$ cat src/rtl/registrador_pkg.sv
// registrador_pkg
// Shared definitions for the 16-bit universal shift register (registrador)
// and its command sequencer (registrador_ctrl): command opcodes, register
// mode-line encoding, sequencer FSM states and the default register width.
package registrador_pkg;

  localparam int WIDTH = 16;

  // Command opcodes presented on registrador_ctrl.op
  typedef enum logic [1:0] {
    OP_LOAD   = 2'b00,
    OP_SHIFT  = 2'b01,
    OP_ROTATE = 2'b10,
    OP_CLEAR  = 2'b11
  } op_e;

  // Register mode lines {ch1, ch0}
  typedef enum logic [1:0] {
    MODE_HOLD  = 2'b00,
    MODE_LOAD  = 2'b01,
    MODE_SHIFT = 2'b10,
    MODE_ROT   = 2'b11
  } mode_e;

  // Sequencer FSM states
  typedef enum logic [1:0] {
    ST_IDLE = 2'b00,
    ST_RUN  = 2'b01,
    ST_DONE = 2'b10
  } state_e;

endpackage

$ cat src/rtl/registrador_ctrl_cnt.sv
// registrador_ctrl_cnt
// Loadable down-counter used by registrador_ctrl to time how many clocks a
// register mode stays applied. Decrementing saturates at zero.
// Ports:
//   clk      in   rising-edge clock
//   rst      in   synchronous active-high reset (count -> 0)
//   load     in   load load_val (has priority over dec)
//   load_val in   CNT_W  value to load
//   dec      in   decrement by one when non-zero
//   zero     out  count is 0
//   last     out  count is 1 (the current cycle is the final step)
module registrador_ctrl_cnt #(
  parameter int CNT_W = 5
) (
  input  logic             clk,
  input  logic             rst,
  input  logic             load,
  input  logic [CNT_W-1:0] load_val,
  input  logic             dec,
  output logic             zero,
  output logic             last
);

  logic [CNT_W-1:0] cnt_r;

  // Step counter: load on accept, count down while the mode is applied
  always_ff @(posedge clk) begin
    if (rst) begin
      cnt_r <= {CNT_W{1'b0}};
    end else if (load) begin
      cnt_r <= load_val;
    end else if (dec && (cnt_r != {CNT_W{1'b0}})) begin
      cnt_r <= cnt_r - {{(CNT_W-1){1'b0}}, 1'b1};
    end else begin
      cnt_r <= cnt_r;
    end
  end

  assign zero = (cnt_r == {CNT_W{1'b0}});
  assign last = (cnt_r == {{(CNT_W-1){1'b0}}, 1'b1});

endmodule

$ cat src/rtl/registrador_ctrl.sv
// registrador_ctrl
// Command sequencer for the universal shift register registrador. Accepts
// one command per start/ready handshake, drives the register's mode lines,
// serial input and parallel-load bus for the required number of clocks, then
// reports the register contents with a one-cycle done pulse.
// Optional build macro: REGISTRADOR_CTRL_CAPTURE_EN
//   defined   -> result is a register loaded in DONE and held until the next DONE
//   undefined -> result follows reg_q combinationally
// Ports:
//   clk, rst          clock / synchronous active-high reset
//   start, op, count  command request, opcode, step count (SHIFT/ROTATE)
//   data_in, fill_bit LOAD value, serial fill bit for SHIFT
//   reg_q             register outputs fed back
//   ready, busy, done handshake / status, one-cycle completion pulse
//   result            register value after the last completed command
//   ch1, ch0, d, bits registered drive to the register
module registrador_ctrl #(
  parameter int WIDTH = registrador_pkg::WIDTH,
  parameter int CNT_W = 5
) (
  input  logic             clk,
  input  logic             rst,
  input  logic             start,
  input  logic [1:0]       op,
  input  logic [CNT_W-1:0] count,
  input  logic [WIDTH-1:0] data_in,
  input  logic             fill_bit,
  input  logic [WIDTH-1:0] reg_q,
  output logic             ready,
  output logic             busy,
  output logic             done,
  output logic [WIDTH-1:0] result,
  output logic             ch1,
  output logic             ch0,
  output logic             d,
  output logic [WIDTH-1:0] bits
);

  import registrador_pkg::*;

  localparam logic [CNT_W-1:0] WIDTH_C = CNT_W'(WIDTH);
  localparam logic [CNT_W-1:0] ONE_C   = CNT_W'(1);

  state_e           state_r;
  mode_e            mode_r;
  logic             d_r;
  logic [WIDTH-1:0] bits_r;
  logic             ready_r;
  logic             done_r;

  logic [CNT_W-1:0] steps_s;
  mode_e            mode_s;
  logic [WIDTH-1:0] bits_s;
  logic             d_s;
  logic             accept_s;
  logic             cnt_dec_s;
  logic             cnt_zero_s;
  logic             cnt_last_s;

  // Decode the incoming command into step count and the drive it needs
  always_comb begin
    steps_s = {CNT_W{1'b0}};
    mode_s  = MODE_HOLD;
    bits_s  = {WIDTH{1'b0}};
    d_s     = 1'b0;
    case (op_e'(op))
      OP_LOAD: begin
        steps_s = ONE_C;
        mode_s  = MODE_LOAD;
        bits_s  = data_in;
      end
      OP_CLEAR: begin
        steps_s = ONE_C;
        mode_s  = MODE_LOAD;
      end
      OP_SHIFT: begin
        // More than WIDTH shifts is indistinguishable from WIDTH shifts
        steps_s = (count > WIDTH_C) ? WIDTH_C : count;
        mode_s  = MODE_SHIFT;
        d_s     = fill_bit;
      end
      OP_ROTATE: begin
        // A full revolution is a no-op, so only the remainder is executed
        steps_s = count % WIDTH_C;
        mode_s  = MODE_ROT;
      end
      default: begin
        steps_s = {CNT_W{1'b0}};
        mode_s  = MODE_HOLD;
      end
    endcase
  end

  assign accept_s  = (state_r == ST_IDLE) && ready_r && start;
  assign cnt_dec_s = (state_r == ST_RUN);

  registrador_ctrl_cnt #(
    .CNT_W (CNT_W)
  ) u_cnt (
    .clk      (clk),
    .rst      (rst),
    .load     (accept_s),
    .load_val (steps_s),
    .dec      (cnt_dec_s),
    .zero     (cnt_zero_s),
    .last     (cnt_last_s)
  );

  // Sequencer FSM with registered register-drive and handshake outputs
  always_ff @(posedge clk) begin
    if (rst) begin
      state_r <= ST_IDLE;
      mode_r  <= MODE_HOLD;
      d_r     <= 1'b0;
      bits_r  <= {WIDTH{1'b0}};
      ready_r <= 1'b1;
      done_r  <= 1'b0;
    end else begin
      done_r <= 1'b0;
      case (state_r)
        ST_IDLE: begin
          // ready re-asserts only once the done pulse has been seen
          if (done_r) begin
            ready_r <= 1'b1;
          end
          if (accept_s) begin
            ready_r <= 1'b0;
            if (steps_s == {CNT_W{1'b0}}) begin
              state_r <= ST_DONE;
            end else begin
              state_r <= ST_RUN;
              mode_r  <= mode_s;
              d_r     <= d_s;
              bits_r  <= bits_s;
            end
          end
        end
        ST_RUN: begin
          // zero is a safety net; the normal exit is on the last step
          if (cnt_last_s || cnt_zero_s) begin
            state_r <= ST_DONE;
            mode_r  <= MODE_HOLD;
            d_r     <= 1'b0;
            bits_r  <= {WIDTH{1'b0}};
          end
        end
        ST_DONE: begin
          done_r  <= 1'b1;
          state_r <= ST_IDLE;
        end
        default: begin
          state_r <= ST_IDLE;
          mode_r  <= MODE_HOLD;
          d_r     <= 1'b0;
          bits_r  <= {WIDTH{1'b0}};
          ready_r <= 1'b1;
        end
      endcase
    end
  end

`ifdef REGISTRADOR_CTRL_CAPTURE_EN
  logic [WIDTH-1:0] result_r;

  // Capture the settled register contents in the DONE cycle
  always_ff @(posedge clk) begin
    if (rst) begin
      result_r <= {WIDTH{1'b0}};
    end else if (state_r == ST_DONE) begin
      result_r <= reg_q;
    end else begin
      result_r <= result_r;
    end
  end

  assign result = result_r;
`else
  // The register holds after DONE, so reg_q already is the post-command value
  assign result = reg_q;
`endif

  assign ready = ready_r;
  assign busy  = ~ready_r;
  assign done  = done_r;
  assign ch1   = mode_r[1];
  assign ch0   = mode_r[0];
  assign d     = d_r;
  assign bits  = bits_r;

endmodule
$ cat config.mk
export PLATFORM = ihp-sg13g2
export DESIGN_NAME = registrador_ctrl
export DESIGN_NICKNAME = d
export VERILOG_FILES = /design/src/rtl/registrador_pkg.sv /design/src/rtl/registrador_ctrl_cnt.sv /design/src/rtl/registrador_ctrl.sv
export SDC_FILE = /design/constraint.sdc
export NUM_CORES = 1
export LEC_CHECK = 0
export BUFFER_PORTS_ARGS = -buffer_cell sg13g2_buf_2
export CAP_MARGIN = 20
export CORE_MARGIN = 20
export CORE_UTILIZATION = 52
export CTS_BUF_LIST = sg13g2_buf_16
export DETAILED_ROUTE_END_ITERATION = 10
export MAX_ROUTING_LAYER = Metal4
export PLACE_DENSITY = 0.88
export SLEW_MARGIN = 5
export SYNTH_ARGS = -nofsm -noshare
export SYNTH_HDL_FRONTEND = slang
export SYNTH_SLANG_ARGS = --single-unit
$ cat constraint.sdc
create_clock -name clk -period 1.8 [get_ports clk]
set_input_delay 0.36 -clock clk [delete_from_list [all_inputs] [get_ports clk]]
set_output_delay 0.36 -clock clk [all_outputs]
set_load 0.01 [all_outputs]
# [Yosys cells after proc, flatten, opt, wreduce, memory -nomap -nowiden]
# Index checks and enable logic that the tools add are counted.
[op_classes] add_sub_neg=1 mul=0 n_div=0 magnitude_cmp=1 eq_ne=10 shift=0 muxes=27 bitwise_logic=3 reduce_logical=15
[op_table] cell="two-way mux 16 bit" n=4
[op_table] cell="case mux 16 bit (3 select lines)" n=1
[op_table] cell="two-way mux 5 bit" n=3
[op_table] cell="case mux 5 bit (3 select lines)" n=1
[op_table] cell="two-way mux 2 bit" n=6
[op_table] cell="case mux 2 bit (3 select lines)" n=2
[op_table] cell="logical NOT 5 bit" n=2
[op_table] cell="two-way mux 1 bit" n=7
[op_table] cell="== test 2 bit (second input constant)" n=3
[op_table] cell="!= test 2 bit (second input constant)" n=3
[op_table] cell="== test 5 x 1 -> 1 bit (second input constant)" n=1
[op_table] cell="greater-than comparator 5 bit (second input constant)" n=1
[op_table] cell="nonzero test 5 bit" n=1
[op_table] cell="subtractor 5 x 1 -> 5 bit (second input constant)" n=1
[op_table] cell="== test 2 x 1 -> 1 bit (second input constant)" n=2
[op_table] cell="logical NOT 2 bit" n=2
[op_table] cell="case mux 2 bit (2 select lines)" n=1
[op_table] cell="AND reduction 2 bit" n=2
[op_table] cell="AND reduction 4 bit" n=1
[op_table] cell="OR reduction 2 bit" n=2
[op_table] cell="logical AND 1 bit" n=3
[op_table] cell="!= test 3 bit (second input constant)" n=1
[op_table] cell="inverter 1 bit" n=3
[op_table] cell="case mux 1 bit (3 select lines)" n=1
[op_table] cell="other kinds (3)" n=3
[totals] regBits=28 latch_bits=0 ram_bits=0 mem_bits_ro=0 inputBits=43 wordCells=64 mem_count=0

# [Logic depth before layout (Yosys ltp)]
# Gate-level depths: netlist (run 1).
[depth] depth_word=7 depth_mapped=7

# [Hierarchy]
# A second synthesis (run 1) with hierarchy kept.
[unflattened] hier_cells=183 hier_area_um2=3002.7
[modules_own_cells] mod="registrador_ctrl" instances=1 cells_per_inst=145 area_each_um2=2433.0 seq_area_each_um2=1126.7
[modules_own_cells] mod="registrador_ctrl_cnt" instances=1 cells_per_inst=38 area_each_um2=569.7 seq_area_each_um2=244.9

# [Worst setup path before layout (run 1)]
# OpenSTA, ideal clock, no wires.
[synth_path] path_type="input-to-reg" startpoint="input rst" endpoint="register bits_r[10] (netlist: bits[10])" setup_ns=0.118 arrival_time_ns=1.072 required_time_ns=1.682 setup_slack_ns=0.610 cell_stages=6 n_path_buf=2 cell_sequence="buf_4 > or3_2 > nor3_2 > buf_8 > and2_1 > mux2_1"
[synth_lines] item="start, declared" line_no="registrador_ctrl.sv:22" rtl="input logic rst,"
[synth_lines] item="end signal, assigned" line_no="registrador_ctrl.sv:115" rtl="bits_r <= {WIDTH{1'b0}};"
[synth_lines] item="end signal, assigned" line_no="registrador_ctrl.sv:134" rtl="bits_r <= bits_s;"
[synth_lines] item="end signal, assigned" line_no="registrador_ctrl.sv:144" rtl="bits_r <= {WIDTH{1'b0}};"
[synth_lines] item="end, declared" line_no="registrador_ctrl.sv:47" rtl="logic [WIDTH-1:0] bits_r;"

# [Worst setup path in the final report (run 1)]
[layout_path] startpoint="input op[0]" endpoint="register bits_r[7] (netlist: bits[7])"
[layout_via] elab_chain_len=6
[layout_rtl] item="start, declared" line_no="registrador_ctrl.sv:24" rtl="input logic [1:0] op,"
[layout_rtl] item="== test 2 bit or logical NOT 2 bit (tied branches)" line_no="registrador_ctrl.sv:66" rtl="case (op_e'(op))"
[layout_rtl] item="OR reduction 2 bit (no source line)"
[layout_rtl] item="case mux 5 bit (3 select lines)" line_no="registrador_ctrl.sv:66"
[layout_rtl] item="logical NOT 5 bit" line_no="registrador_ctrl.sv:128" rtl="if (steps_s == {CNT_W{1'b0}}) begin"
[layout_rtl] item="!= test 2 bit (no source line)"
[layout_rtl] item="AND reduction 4 bit (no source line)"
[layout_rtl] item="end signal, assigned" line_no="registrador_ctrl.sv:134"
[layout_rtl] item="end signal, assigned" line_no="registrador_ctrl.sv:144"
[layout_rtl] item="end signal, assigned" line_no="registrador_ctrl.sv:155" rtl="bits_r <= {WIDTH{1'b0}};"
# Several ways; a longest one is shown, not always the timed one. The select of a mux whose other input is x is not followed.
# A chain may end at the register's enable or synchronous reset.

==> results.txt, run 1 <==
Die width = 115 um
Post-DP Area = 0.00338 mm2
Crit-path slowest cell = buf_1
Leakage = 133 nW
Highest-count cells in the layout ignoring fill and taps = buf_2 (48), and2_1 (36), dfrbpq_1 (28), tiehi (28), mux2_1 (20)
Hpwl dp = 4490 um
Iter 0 DRT Violations = 38
Max-cap violations = 0
Clock root buffer = buf_16
Power density cells = 471 mW/mm2
# Post-CTS Setup Buffers = 0
CTS Hold Bufs = 0
Final worst setup slack = 430 ps
CP endpoint kind = flop
Crit path required time = 1810 ps
GP Congestion = 0.624
Final instance area = 0.00360 mm2
Die Ht = 115 um
Largest net degree at the start of global routing = 9
Warnings, synthesis = 1
Routed len/inst = 22.9 um
# DRC = 0
Fin nets = 284
CTS Sinks = 28
Delay of the slowest critical-path stage = 260 ps
Core area = 0.00534 mm2
Row count = 19
Post-CTS resize count = 0
# IOs = 81
Setup_tns = 0 ps
Hold Crit Class = flop to flop
Clk pin slew, worst setup/hold paths = 20 ps
Worst Skew = 1.03 ps
Routed vias = 1232
Netlist cell types = 30
CP Cell Sequence = buf_2, nor2b_2, a22oi_1, o21ai_1, buf_1, mux2_1
Status = completed
Area delta synth->final = 24.0%
Initial Utilization = 54.4%
Die area = 0.0132 mm2
Mean post-synth cell area = 16.8 um2
IO buf count = 48
Yosys reg bits = 28
Max-slew violations = 0
Final min period = 1370 ps
Slew HR = 87.7%
Clock Path Buffers = 2
Initial antenna violation count = 0
Crit Path Category = input pin to flop
WP data arrival = 1380 ps
First-pass GRT wire length = 8450 um
First drt pass iteration count = 4
Total grt overflow = 0
VDD IR max = 3.10 mV
Antenna cells = 0
Tap Cells = 0
Pins over their fanout limit = 0
Final Hold Fails = 0
Share of post-route cells with drive strength above 1 = 25.5%
Fin crit share = 76.1%
Critical-path maximum fanout = 8
F_max = 0.730 GHz
Clock insertion delay at the later pin of the skew report = 130 ps
Routed Wire Length = 5460 um
Proportion of synthesized chip area in sequential cells = 47.2%
Routed Antenna Nets = 0
Worst slew pin tran = 308 ps
Post-Syn Instances = 173
H-tree depth = 2
CTS buffer count = 5
Unrepaired setup endpoints after global routing = no
Setup-failing EPs final = 0
CTS tree = done
Kind of start point of the critical path = input pin
Commonest non-fill, non-tap cell in the layout = buf_2
Number of global-route vias before repair = 1280
Pre-CTS setup slack = 297 ps
Total Routing Usage GR = 8.29%
Synth Cell Area = 0.00290 mm2
Drt via density = 5.15
==> critical path: cells and delay by family <==
family	cells	cell delay, ps
simple gates	1	130
mux	1	220
buf+inv	2	340
compound gates	2	330
==> cell families after synthesis <==
group | Yosys count | share of synthesized area [%]
flip-flops | 28 | 47.2
buffers and inverters | 31 | 9.24
AO/OA/AOI/OAI | 21 | 6.99
multiplexers | 20 | 12.5
other | 1 | 0.250
AND/OR/NAND/NOR | 72 | 23.8
==> flip-flops by register name, indices dropped and copies added (netlist names) <==
signal,flops
bits,16
d,1
done,1
mode_r,2
ready,1
state_r,2
u_cnt.cnt_r,5
==> where the power goes <==
part           switching, W  internal (W)
registers         0.0000205      0.000895
clock network      0.000161      0.000404
logic              0.000110      0.000109
total              0.000291       0.00141
==> through the flow <==
stage | utilization, % | hold slack [ps] | instances | power, W
2_1_floorplan | - | 304 | 200 | 0.00109
3_5_place_dp | 63.2 | 355 | 234 | 0.00114
6_report | 67.4 | 369 | 239 | 0.00170
3_3_place_gp | 63.2 | 336 | 234 | 0.00113
5_1_grt | 67.4 | 392 | 239 | 0.00175
4_1_cts | 67.4 | 367 | 239 | 0.00171
==> final timing paths <==
kind	startpoint	end	slack, ps	cells past startpoint
setup / recovery	op[0]	bits[7]$_SDFFE_PP0P_	430	6
hold reg to reg	state_r[1]$_SDFFE_PP0P_	done$_SDFF_PP0_	370	2
setup reg to reg	u_cnt.cnt_r[1]$_SDFFE_PP0P_	bits[7]$_SDFFE_PP0P_	580	5
hold / removal	state_r[1]$_SDFFE_PP0P_	done$_SDFF_PP0_	370	2
==> cells in the mapped netlist <==
cell | count | share of area, %
inv_1 | 8 | 1.5
a22oi_1 | 2 | 0.75
nand2b_1 | 5 | 1.6
a21o_1 | 1 | 0.44
nor2b_1 | 1 | 0.31
a21oi_1 | 8 | 2.5
buf_2 | 2 | 0.62
nor3_1 | 5 | 1.6
nor4_1 | 3 | 1.1
dfrbpq_1 | 28 | 47
buf_1 | 16 | 4.0
or2_1 | 4 | 1.2
nor2b_2 | 1 | 0.44
nand2_1 | 5 | 1.2
a221oi_1 | 1 | 0.50
buf_4 | 3 | 1.5
or2_2 | 2 | 0.75
nor4_2 | 1 | 0.75
and2_1 | 36 | 11
mux2_1 | 20 | 12
nor2_2 | 1 | 0.37
and3_1 | 1 | 0.44
tiehi | 1 | 0.25
o21ai_1 | 9 | 2.8
nor3_2 | 1 | 0.56
buf_8 | 2 | 1.6
nor2_1 | 2 | 0.50
or3_2 | 1 | 0.50
or4_2 | 1 | 0.56
nand3_1 | 2 | 0.62
==> layout make-up <==
type                            count  area, um2
Fill cell                         262       1740
Sequential cell                    28       1370
Multi-Input combinational cell    113       1260
Timing Repair Buffer               57        501
Clock buffer                        5        227
Tie cell                           28        203
Inverter                            8       43.5
==> layer usage <==
layer,wire length [um],part of all wire [%],global-route usage (%)
Metal5,0,0,-
Metal3,2010,37,7.92
Metal2,3360,61,16.9
Metal4,94,1.7,0.150
No activity file was read; power rests on OpenSTA's default activity.
==> inputs of run 2 (changes only) <==
--- a/config.mk
+++ b/config.mk
@@ -5,14 +5,15 @@
 export SDC_FILE = /design/constraint.sdc
 export NUM_CORES = 1
 export LEC_CHECK = 0
+export ABC_AREA = 1
 export BUFFER_PORTS_ARGS = -buffer_cell sg13g2_buf_2
 export CAP_MARGIN = 20
 export CORE_MARGIN = 20
-export CORE_UTILIZATION = 52
+export CORE_UTILIZATION = 49
 export CTS_BUF_LIST = sg13g2_buf_16
 export DETAILED_ROUTE_END_ITERATION = 10
 export MAX_ROUTING_LAYER = Metal4
-export PLACE_DENSITY = 0.88
+export PLACE_DENSITY = 0.82
 export SLEW_MARGIN = 5
 export SYNTH_ARGS = -nofsm -noshare
 export SYNTH_HDL_FRONTEND = slang
==> constraint.sdc (replaced) <==
create_clock -name clk -period 1.38 [get_ports clk]
set_input_delay 0.276 -clock clk [delete_from_list [all_inputs] [get_ports clk]]
set_output_delay 0.276 -clock clk [all_outputs]
set_load 0.01 [all_outputs]
==> run 2 against run 1 <==
Compared with the run above:
- count of clock-buffer cells in the layout unchanged
- register-to-register slack got worse by 360 ps
- design area increased by 6.7%
- wire length increased by 8.0%
- setup slack got worse by 230 ps
- largest cell class unchanged
- clock skew about the same
- global-route usage decreased by 0.15 points
- utilization decreased by 3.2 points
- clock power increased by 33%
- highest routed layer unchanged
- hold slack got worse by 75 ps
==> results.txt, run 2 <==
Power density cells = 866 mW/mm2 (+84%)
Initial Utilization = 51.6% (-2.8 points)
First drt pass iteration count = 4 (unchanged)
# Post-CTS Setup Buffers = 0 (unchanged)
VDD IR max = 9.37 mV (+200%)
CTS Hold Bufs = 0 (unchanged)
Pre-CTS setup slack = 47.8 ps (-249 ps)
Final worst setup slack = 201 ps (-229 ps)
H-tree depth = 2 (unchanged)
Delay of the slowest critical-path stage = 170 ps (-90 ps)
Final min period = 1180 ps
CP bufs+invs = 4 (+2)
Overall Power = 0.00333 W (+96%)
Post-CTS resize count = 0 (unchanged)
Cell family with most CP delay = simple AND/OR/NAND/NOR gates
Leakage = 153 nW (+15%)
Synth Flop Type = dfrbpq_1
CP endpoint kind = flop
Crit-path slowest cell = nand3_1
GP Congestion = 0.646 (+3.4%)
Fin nets = 346 (+22%)
CTS Sinks = 28 (unchanged)
F_max = 0.848 GHz
Highest-count cells in the layout ignoring fill and taps = buf_2 (52), nand2_1 (46), nor2_1 (34), dfrbpq_1 (28), tiehi (28)
Core area = 0.00599 mm2 (+12%)
Critical-path maximum fanout = 8 (unchanged)
Final Hold Fails = 0 (unchanged)
Tap Cells = 0 (unchanged)
# DRC = 0 (unchanged)
# IOs = 81 (unchanged)
Synth Cell Area = 0.00309 mm2 (+6.4%)
Share of post-route cells with drive strength above 1 = 27.2% (+1.7 points)
Die area = 0.0143 mm2 (+8.3%)
Routed vias = 1528 (+24%)
Hold Crit Class = input pin to flop
Total grt overflow = 0 (unchanged)
CTS buffer count = 5 (unchanged)
Pins over their fanout limit = 0 (unchanged)
IO buf count = 48 (unchanged)
Max-cap violations = 0 (unchanged)
First-pass GRT wire length = 9240 um (+9.4%)
Routed len/inst = 19.6 um (-14%)
Warnings, synthesis = 1 (unchanged)
Largest net degree at the start of global routing = 9 (unchanged)
Status = completed
Total Routing Usage GR = 8.14% (-0.15 points)
Routed Antenna Nets = 0 (unchanged)
Top cells by area, synth = dfrbpq_1 (44%), nand2_1 (11%), nor2_1 (8.0%), nand3_1 (7.3%), nor2_2 (5.3%)
Number of global-route vias before repair = 1608 (+26%)
Yosys top cell area share = 44.4% (-2.8 points)
Most frequent cell after synthesis = nand2_1
Worst Skew = 1.19 ps (+0.161 ps)
Routed Wire Length = 5900 um (+8.0%)
Kind of start point of the critical path = input pin
Reg2Reg Setup Slack = 220 ps (-360 ps)
Unrepaired setup endpoints after global routing = no
Max-slew violations = 0 (unchanged)
Commonest non-fill, non-tap cell in the layout = buf_2
WP data arrival = 1200 ps (-180 ps)
Clock insertion delay at the later pin of the skew report = 140 ps (about the same)
Worst slew pin tran = 179 ps (-129 ps)
Proportion of synthesized chip area in sequential cells = 44.4% (-2.8 points)
Row count = 20 (+1)
Netlist cell types = 24 (-20%)
Setup-failing EPs final = 0 (unchanged)
CTS tree = done
Drt via density = 5.08 (-1.5%)
CP Cell Sequence = buf_2, inv_4, nand2_2, nand2_1, nand2_1, nor2_2, nand3_1, nand2_2, inv_4, buf_2, nor2_1, nor2_1
Initial antenna violation count = 0 (unchanged)
Mean post-synth cell area = 13.5 um2 (-20%)
Clock root buffer = buf_16
Max reg flops = 16 (unchanged)
Clk pin slew, worst setup/hold paths = 20 ps (about the same)
Most frequent cells after synthesis = nand2_1 (46), nor2_1 (34), dfrbpq_1 (28)
Yosys reg bits = 28 (unchanged)
Die width = 119 um (+4.1%)
Die Ht = 119 um (+4.1%)
Crit path required time = 1400 ps (-410 ps)
Area delta synth->final = 24.4%
Slew HR = 92.9% (+5.2 points)
Post-Syn Instances = 229 (+32%)
Iter 0 DRT Violations = 37 (-2.6%)
Hpwl dp = 4780 um (+6.4%)
Fin crit share = 85.4%
Leading area contributor after synthesis = dfrbpq_1
Crit Path Category = input pin to flop
Antenna cells = 0 (unchanged)
Setup_tns = 0 ps (unchanged)
Clock Path Buffers = 2 (unchanged)
-- run 2: kinds of logic (layout without fill, tap and decap cells) --
group / count (synthesis) / count (layout) / share of synthesized area, %
other cells: 1 / 28 / 0.235
xor+xnor: 2 / 2 / 0.940
flops: 28 / 28 / 44.4
buf+inv: 42 / 87 / 11.5
compound gates: 24 / 24 / 7.52
simple gates: 132 / 132 / 35.4
-- run 2: layer usage --
| metal | vias to the layer above | wire [um] | GRT usage [%] |
|---|---|---|---|
| Metal5 | - | 0 | - |
| Metal4 | 0 | 56 | 0.136 |
| Metal3 | 14 | 2780 | 9.72 |
| Metal2 | 664 | 3070 | 14.0 |
| Metal1 | 850 | - | - |
-- run 2: final timing paths --
path	to	start	cells after the start
setup / recovery	bits[0]$_SDFFE_PP0P_	op[1]	12
setup reg to reg	bits[5]$_SDFFE_PP0P_	u_cnt.cnt_r[1]$_SDFFE_PP0P_	10
hold / removal	u_cnt.cnt_r[4]$_SDFFE_PP0P_	rst	2
hold reg to reg	done$_SDFF_PP0_	state_r[0]$_SDFFE_PP0P_	1
-- run 2: metrics by stage --
stage / util (%) / std cells / hold slack [ps] / area [um2]
final: 64.2 / 301 / 294 / 3840
after global routing: 64.2 / 301 / 297 / 3840
after CTS: 64.2 / 301 / 288 / 3840
after detailed placement: 60.4 / 296 / 292 / 3620
after global placement: 60.4 / 296 / 281 / 3620
after floorplan: - / 256 / 273 / 3290
-- run 2: power by group --
part	switching (W)	internal [W]
Clock	0.000226	0.000528
Sequential	0.000109	0.00144
Combinational	0.000578	0.000447
-- run 2: layout make-up --
class                           count  area (um2)
Multi-Input combinational cell    158        1360
Sequential cell                    28        1370
Inverter                           18         112
Clock buffer                        5         227
Fill cell                         338        2140
Tie cell                           28         203
Timing Repair Buffer               64         575
==> inputs of run 3 (changes only) <==
--- a/config.mk
+++ b/config.mk
@@ -5,11 +5,10 @@
 export SDC_FILE = /design/constraint.sdc
 export NUM_CORES = 1
 export LEC_CHECK = 0
-export ABC_AREA = 1
 export BUFFER_PORTS_ARGS = -buffer_cell sg13g2_buf_2
 export CAP_MARGIN = 20
 export CORE_MARGIN = 20
-export CORE_UTILIZATION = 49
+export CORE_UTILIZATION = 48
 export CTS_BUF_LIST = sg13g2_buf_16
 export DETAILED_ROUTE_END_ITERATION = 10
 export MAX_ROUTING_LAYER = Metal4
==> run 3 against run 2 <==
Compared with the run above:
- setup slack lost 34 ps
- die area decreased by 2.7%
- clock power down 2%
- utilization grew 1.8 points
- critical path depth shrank 7
- wire length shrank 5.4%
- count of clock-buffer cells in the layout stayed put
- critical path type is now flop to flop
- largest cell class unchanged
- largest power group unchanged
- highest routed layer unchanged
==> results.txt, run 3 (same netlist as run 1, synthesis figures left out) <==
Die area = 0.0139 mm2 (-2.7%)
Worst Skew = 1.41 ps (+0.225 ps)
Most frequent CP cell = nor4_1
CTS tree = done
Delay of the slowest critical-path stage = 300 ps (+130 ps)
Area delta synth->final = 26.2%
CTS buffer count = 5 (unchanged)
Total grt overflow = 0 (unchanged)
First-pass GRT wire length = 8650 um (-6.3%)
Iter 0 DRT Violations = 56 (+51%)
Final Hold Fails = 0 (unchanged)
Setup_tns = 0 ps (unchanged)
CTS Sinks = 28 (unchanged)
Clk pin slew, worst setup/hold paths = 20 ps (about the same)
Commonest non-fill, non-tap cell in the layout = buf_2
Drt via density = 5.17 (+1.8%)
Routed len/inst = 23.2 um (+18%)
Pins over their fanout limit = 0 (unchanged)
Setup-failing EPs final = 0 (unchanged)
Status = completed
IO buf count = 48 (unchanged)
CP endpoint kind = flop
Highest-count cells in the layout ignoring fill and taps = buf_2 (52), and2_1 (36), dfrbpq_1 (28), tiehi (28), mux2_1 (20)
F_max = 0.825 GHz (-2.8%)
Die width = 118 um (-1.4%)
Kind of start point of the critical path = flop
Final min period = 1210 ps (+33.9 ps)
CP bufs+invs = 1 (-3)
Initial antenna violation count = 0 (unchanged)
Leakage = 139 nW (-8.8%)
Crit path required time = 1370 ps (-30 ps)
Cell family with most CP delay = simple AND/OR/NAND/NOR gates
Clock insertion delay at the later pin of the skew report = 130 ps (about the same)
Max-cap violations = 0 (unchanged)
Die Ht = 118 um (-1.4%)
Routed vias = 1245 (-19%)
Routed Antenna Nets = 0 (unchanged)
GP Congestion = 0.619 (-4.1%)
Max-slew violations = 0 (unchanged)
Crit Path Category = flop to flop
FF-to-FF path depth = 5 (-5)
Slew HR = 88.5% (-4.4 points)
Hold depth = 2 (unchanged)
# IOs = 81 (unchanged)
Power density cells = 613 mW/mm2 (-29%)
Total Routing Usage GR = 8.01% (-0.14 points)
Largest net degree at the start of global routing = 9 (unchanged)
Clock Path Buffers = 2 (unchanged)
First drt pass iteration count = 4 (unchanged)
Overall Power = 0.00225 W (-32%)
Core area = 0.00555 mm2 (-7.3%)
CTS Hold Bufs = 0 (unchanged)
Hold Crit Class = input pin to flop
Fin nets = 286 (-17%)
Clock root buffer = buf_16
Hpwl dp = 4470 um (-6.4%)
Crit-path slowest cell = nor4_1
# DRC = 0 (unchanged)
Max reg flops = 16 (unchanged)
Initial Utilization = 52.3% (+0.73 points)
WP data arrival = 1200 ps (about the same)
H-tree depth = 2 (unchanged)
Final core occ = 66.0% (+1.8 points)
Metal4 usage = 0.205% (+0.069 points)
VDD IR max = 5.22 mV (-44%)
Number of global-route vias before repair = 1378 (-14%)
Antenna cells = 0 (unchanged)
Row count = 19 (-5.0%)
Fin crit share = 87.9% (+2.5 points)
Metal2 global-route usage = 15.7% (+1.7 points)
Critical-path maximum fanout = 6 (-2)
CP Cell Sequence = buf_1, nand2b_1, nor4_1, nor3_1, nor4_1
Critical path depth = 5 (-7)
# Post-CTS Setup Buffers = 0 (unchanged)
Worst slew pin tran = 289 ps (+110 ps)
Most used routing layer = Metal2
Unrepaired setup endpoints after global routing = no
Routed Wire Length = 5590 um (-5.4%)
Share of post-route cells with drive strength above 1 = 28.2% (+0.97 points)
Post-CTS resize count = 0 (unchanged)
Tap Cells = 0 (unchanged)
GR Layer Usage Metal3 = 8.06% (-1.7 points)
## run 3: changes by cell type in the layout (fill, tap and decap cells not counted), moves of 14 or more
cell | previous run | this run
nand2_1 | 46 | 5
and2_1 | 0 | 36
nor2_1 | 34 | 2
nand3_1 | 25 | 2
mux2_1 | 0 | 20
nor2_2 | 15 | 1
## run 3: metal layers
layer / wire length (um) / vias to the layer above
Metal5: 0 / -
Metal4: 97 / 0
Metal3: 2140 / 26
Metal2: 3350 / 527
Metal1: - / 692
## run 3: power breakdown
part / internal (W) / switching (W)
logic: 0.000165 / 0.000149
clock network: 0.000527 / 0.000213
registers: 0.00117 / 0.0000262
## run 3: path summary, 6_finish.rpt
kind	start	slack (ps)	endpoint
setup reg to reg	state_r[0]$_SDFFE_PP0P_	170	u_cnt.cnt_r[2]$_SDFFE_PP0P_
hold / removal	rst	290	state_r[0]$_SDFFE_PP0P_
setup / recovery	state_r[0]$_SDFFE_PP0P_	170	u_cnt.cnt_r[2]$_SDFFE_PP0P_
hold reg to reg	state_r[1]$_SDFFE_PP0P_	350	done$_SDFF_PP0_
## run 3: cell type report
class | count | area, um2
fill | 288 | 1890
sequential | 28 | 1370
multi-input combinational | 113 | 1260
timing repair buffer | 59 | 562
clock buffer | 5 | 227
tie | 28 | 203
inverter | 8 | 43.5
## run 3: worst register-to-register path: stages (launching register included)
cell,delay (ps)
dfrbpq_1,210
buf_1,140
nand2b_1,180
nor4_1,300
nor3_1,90
nor4_1,150
## run 3: through the flow
stage / worst slack (ps) / instances / hold WS [ps] / area (um2)
final: 167 / 241 / 287 / 3670
after global routing: 48.1 / 241 / 281 / 3670
after CTS: 160 / 241 / 277 / 3670
after detailed placement: 80.3 / 236 / 342 / 3440
after global placement: 103 / 236 / 339 / 3440
after floorplan: 274 / 200 / 304 / 3100
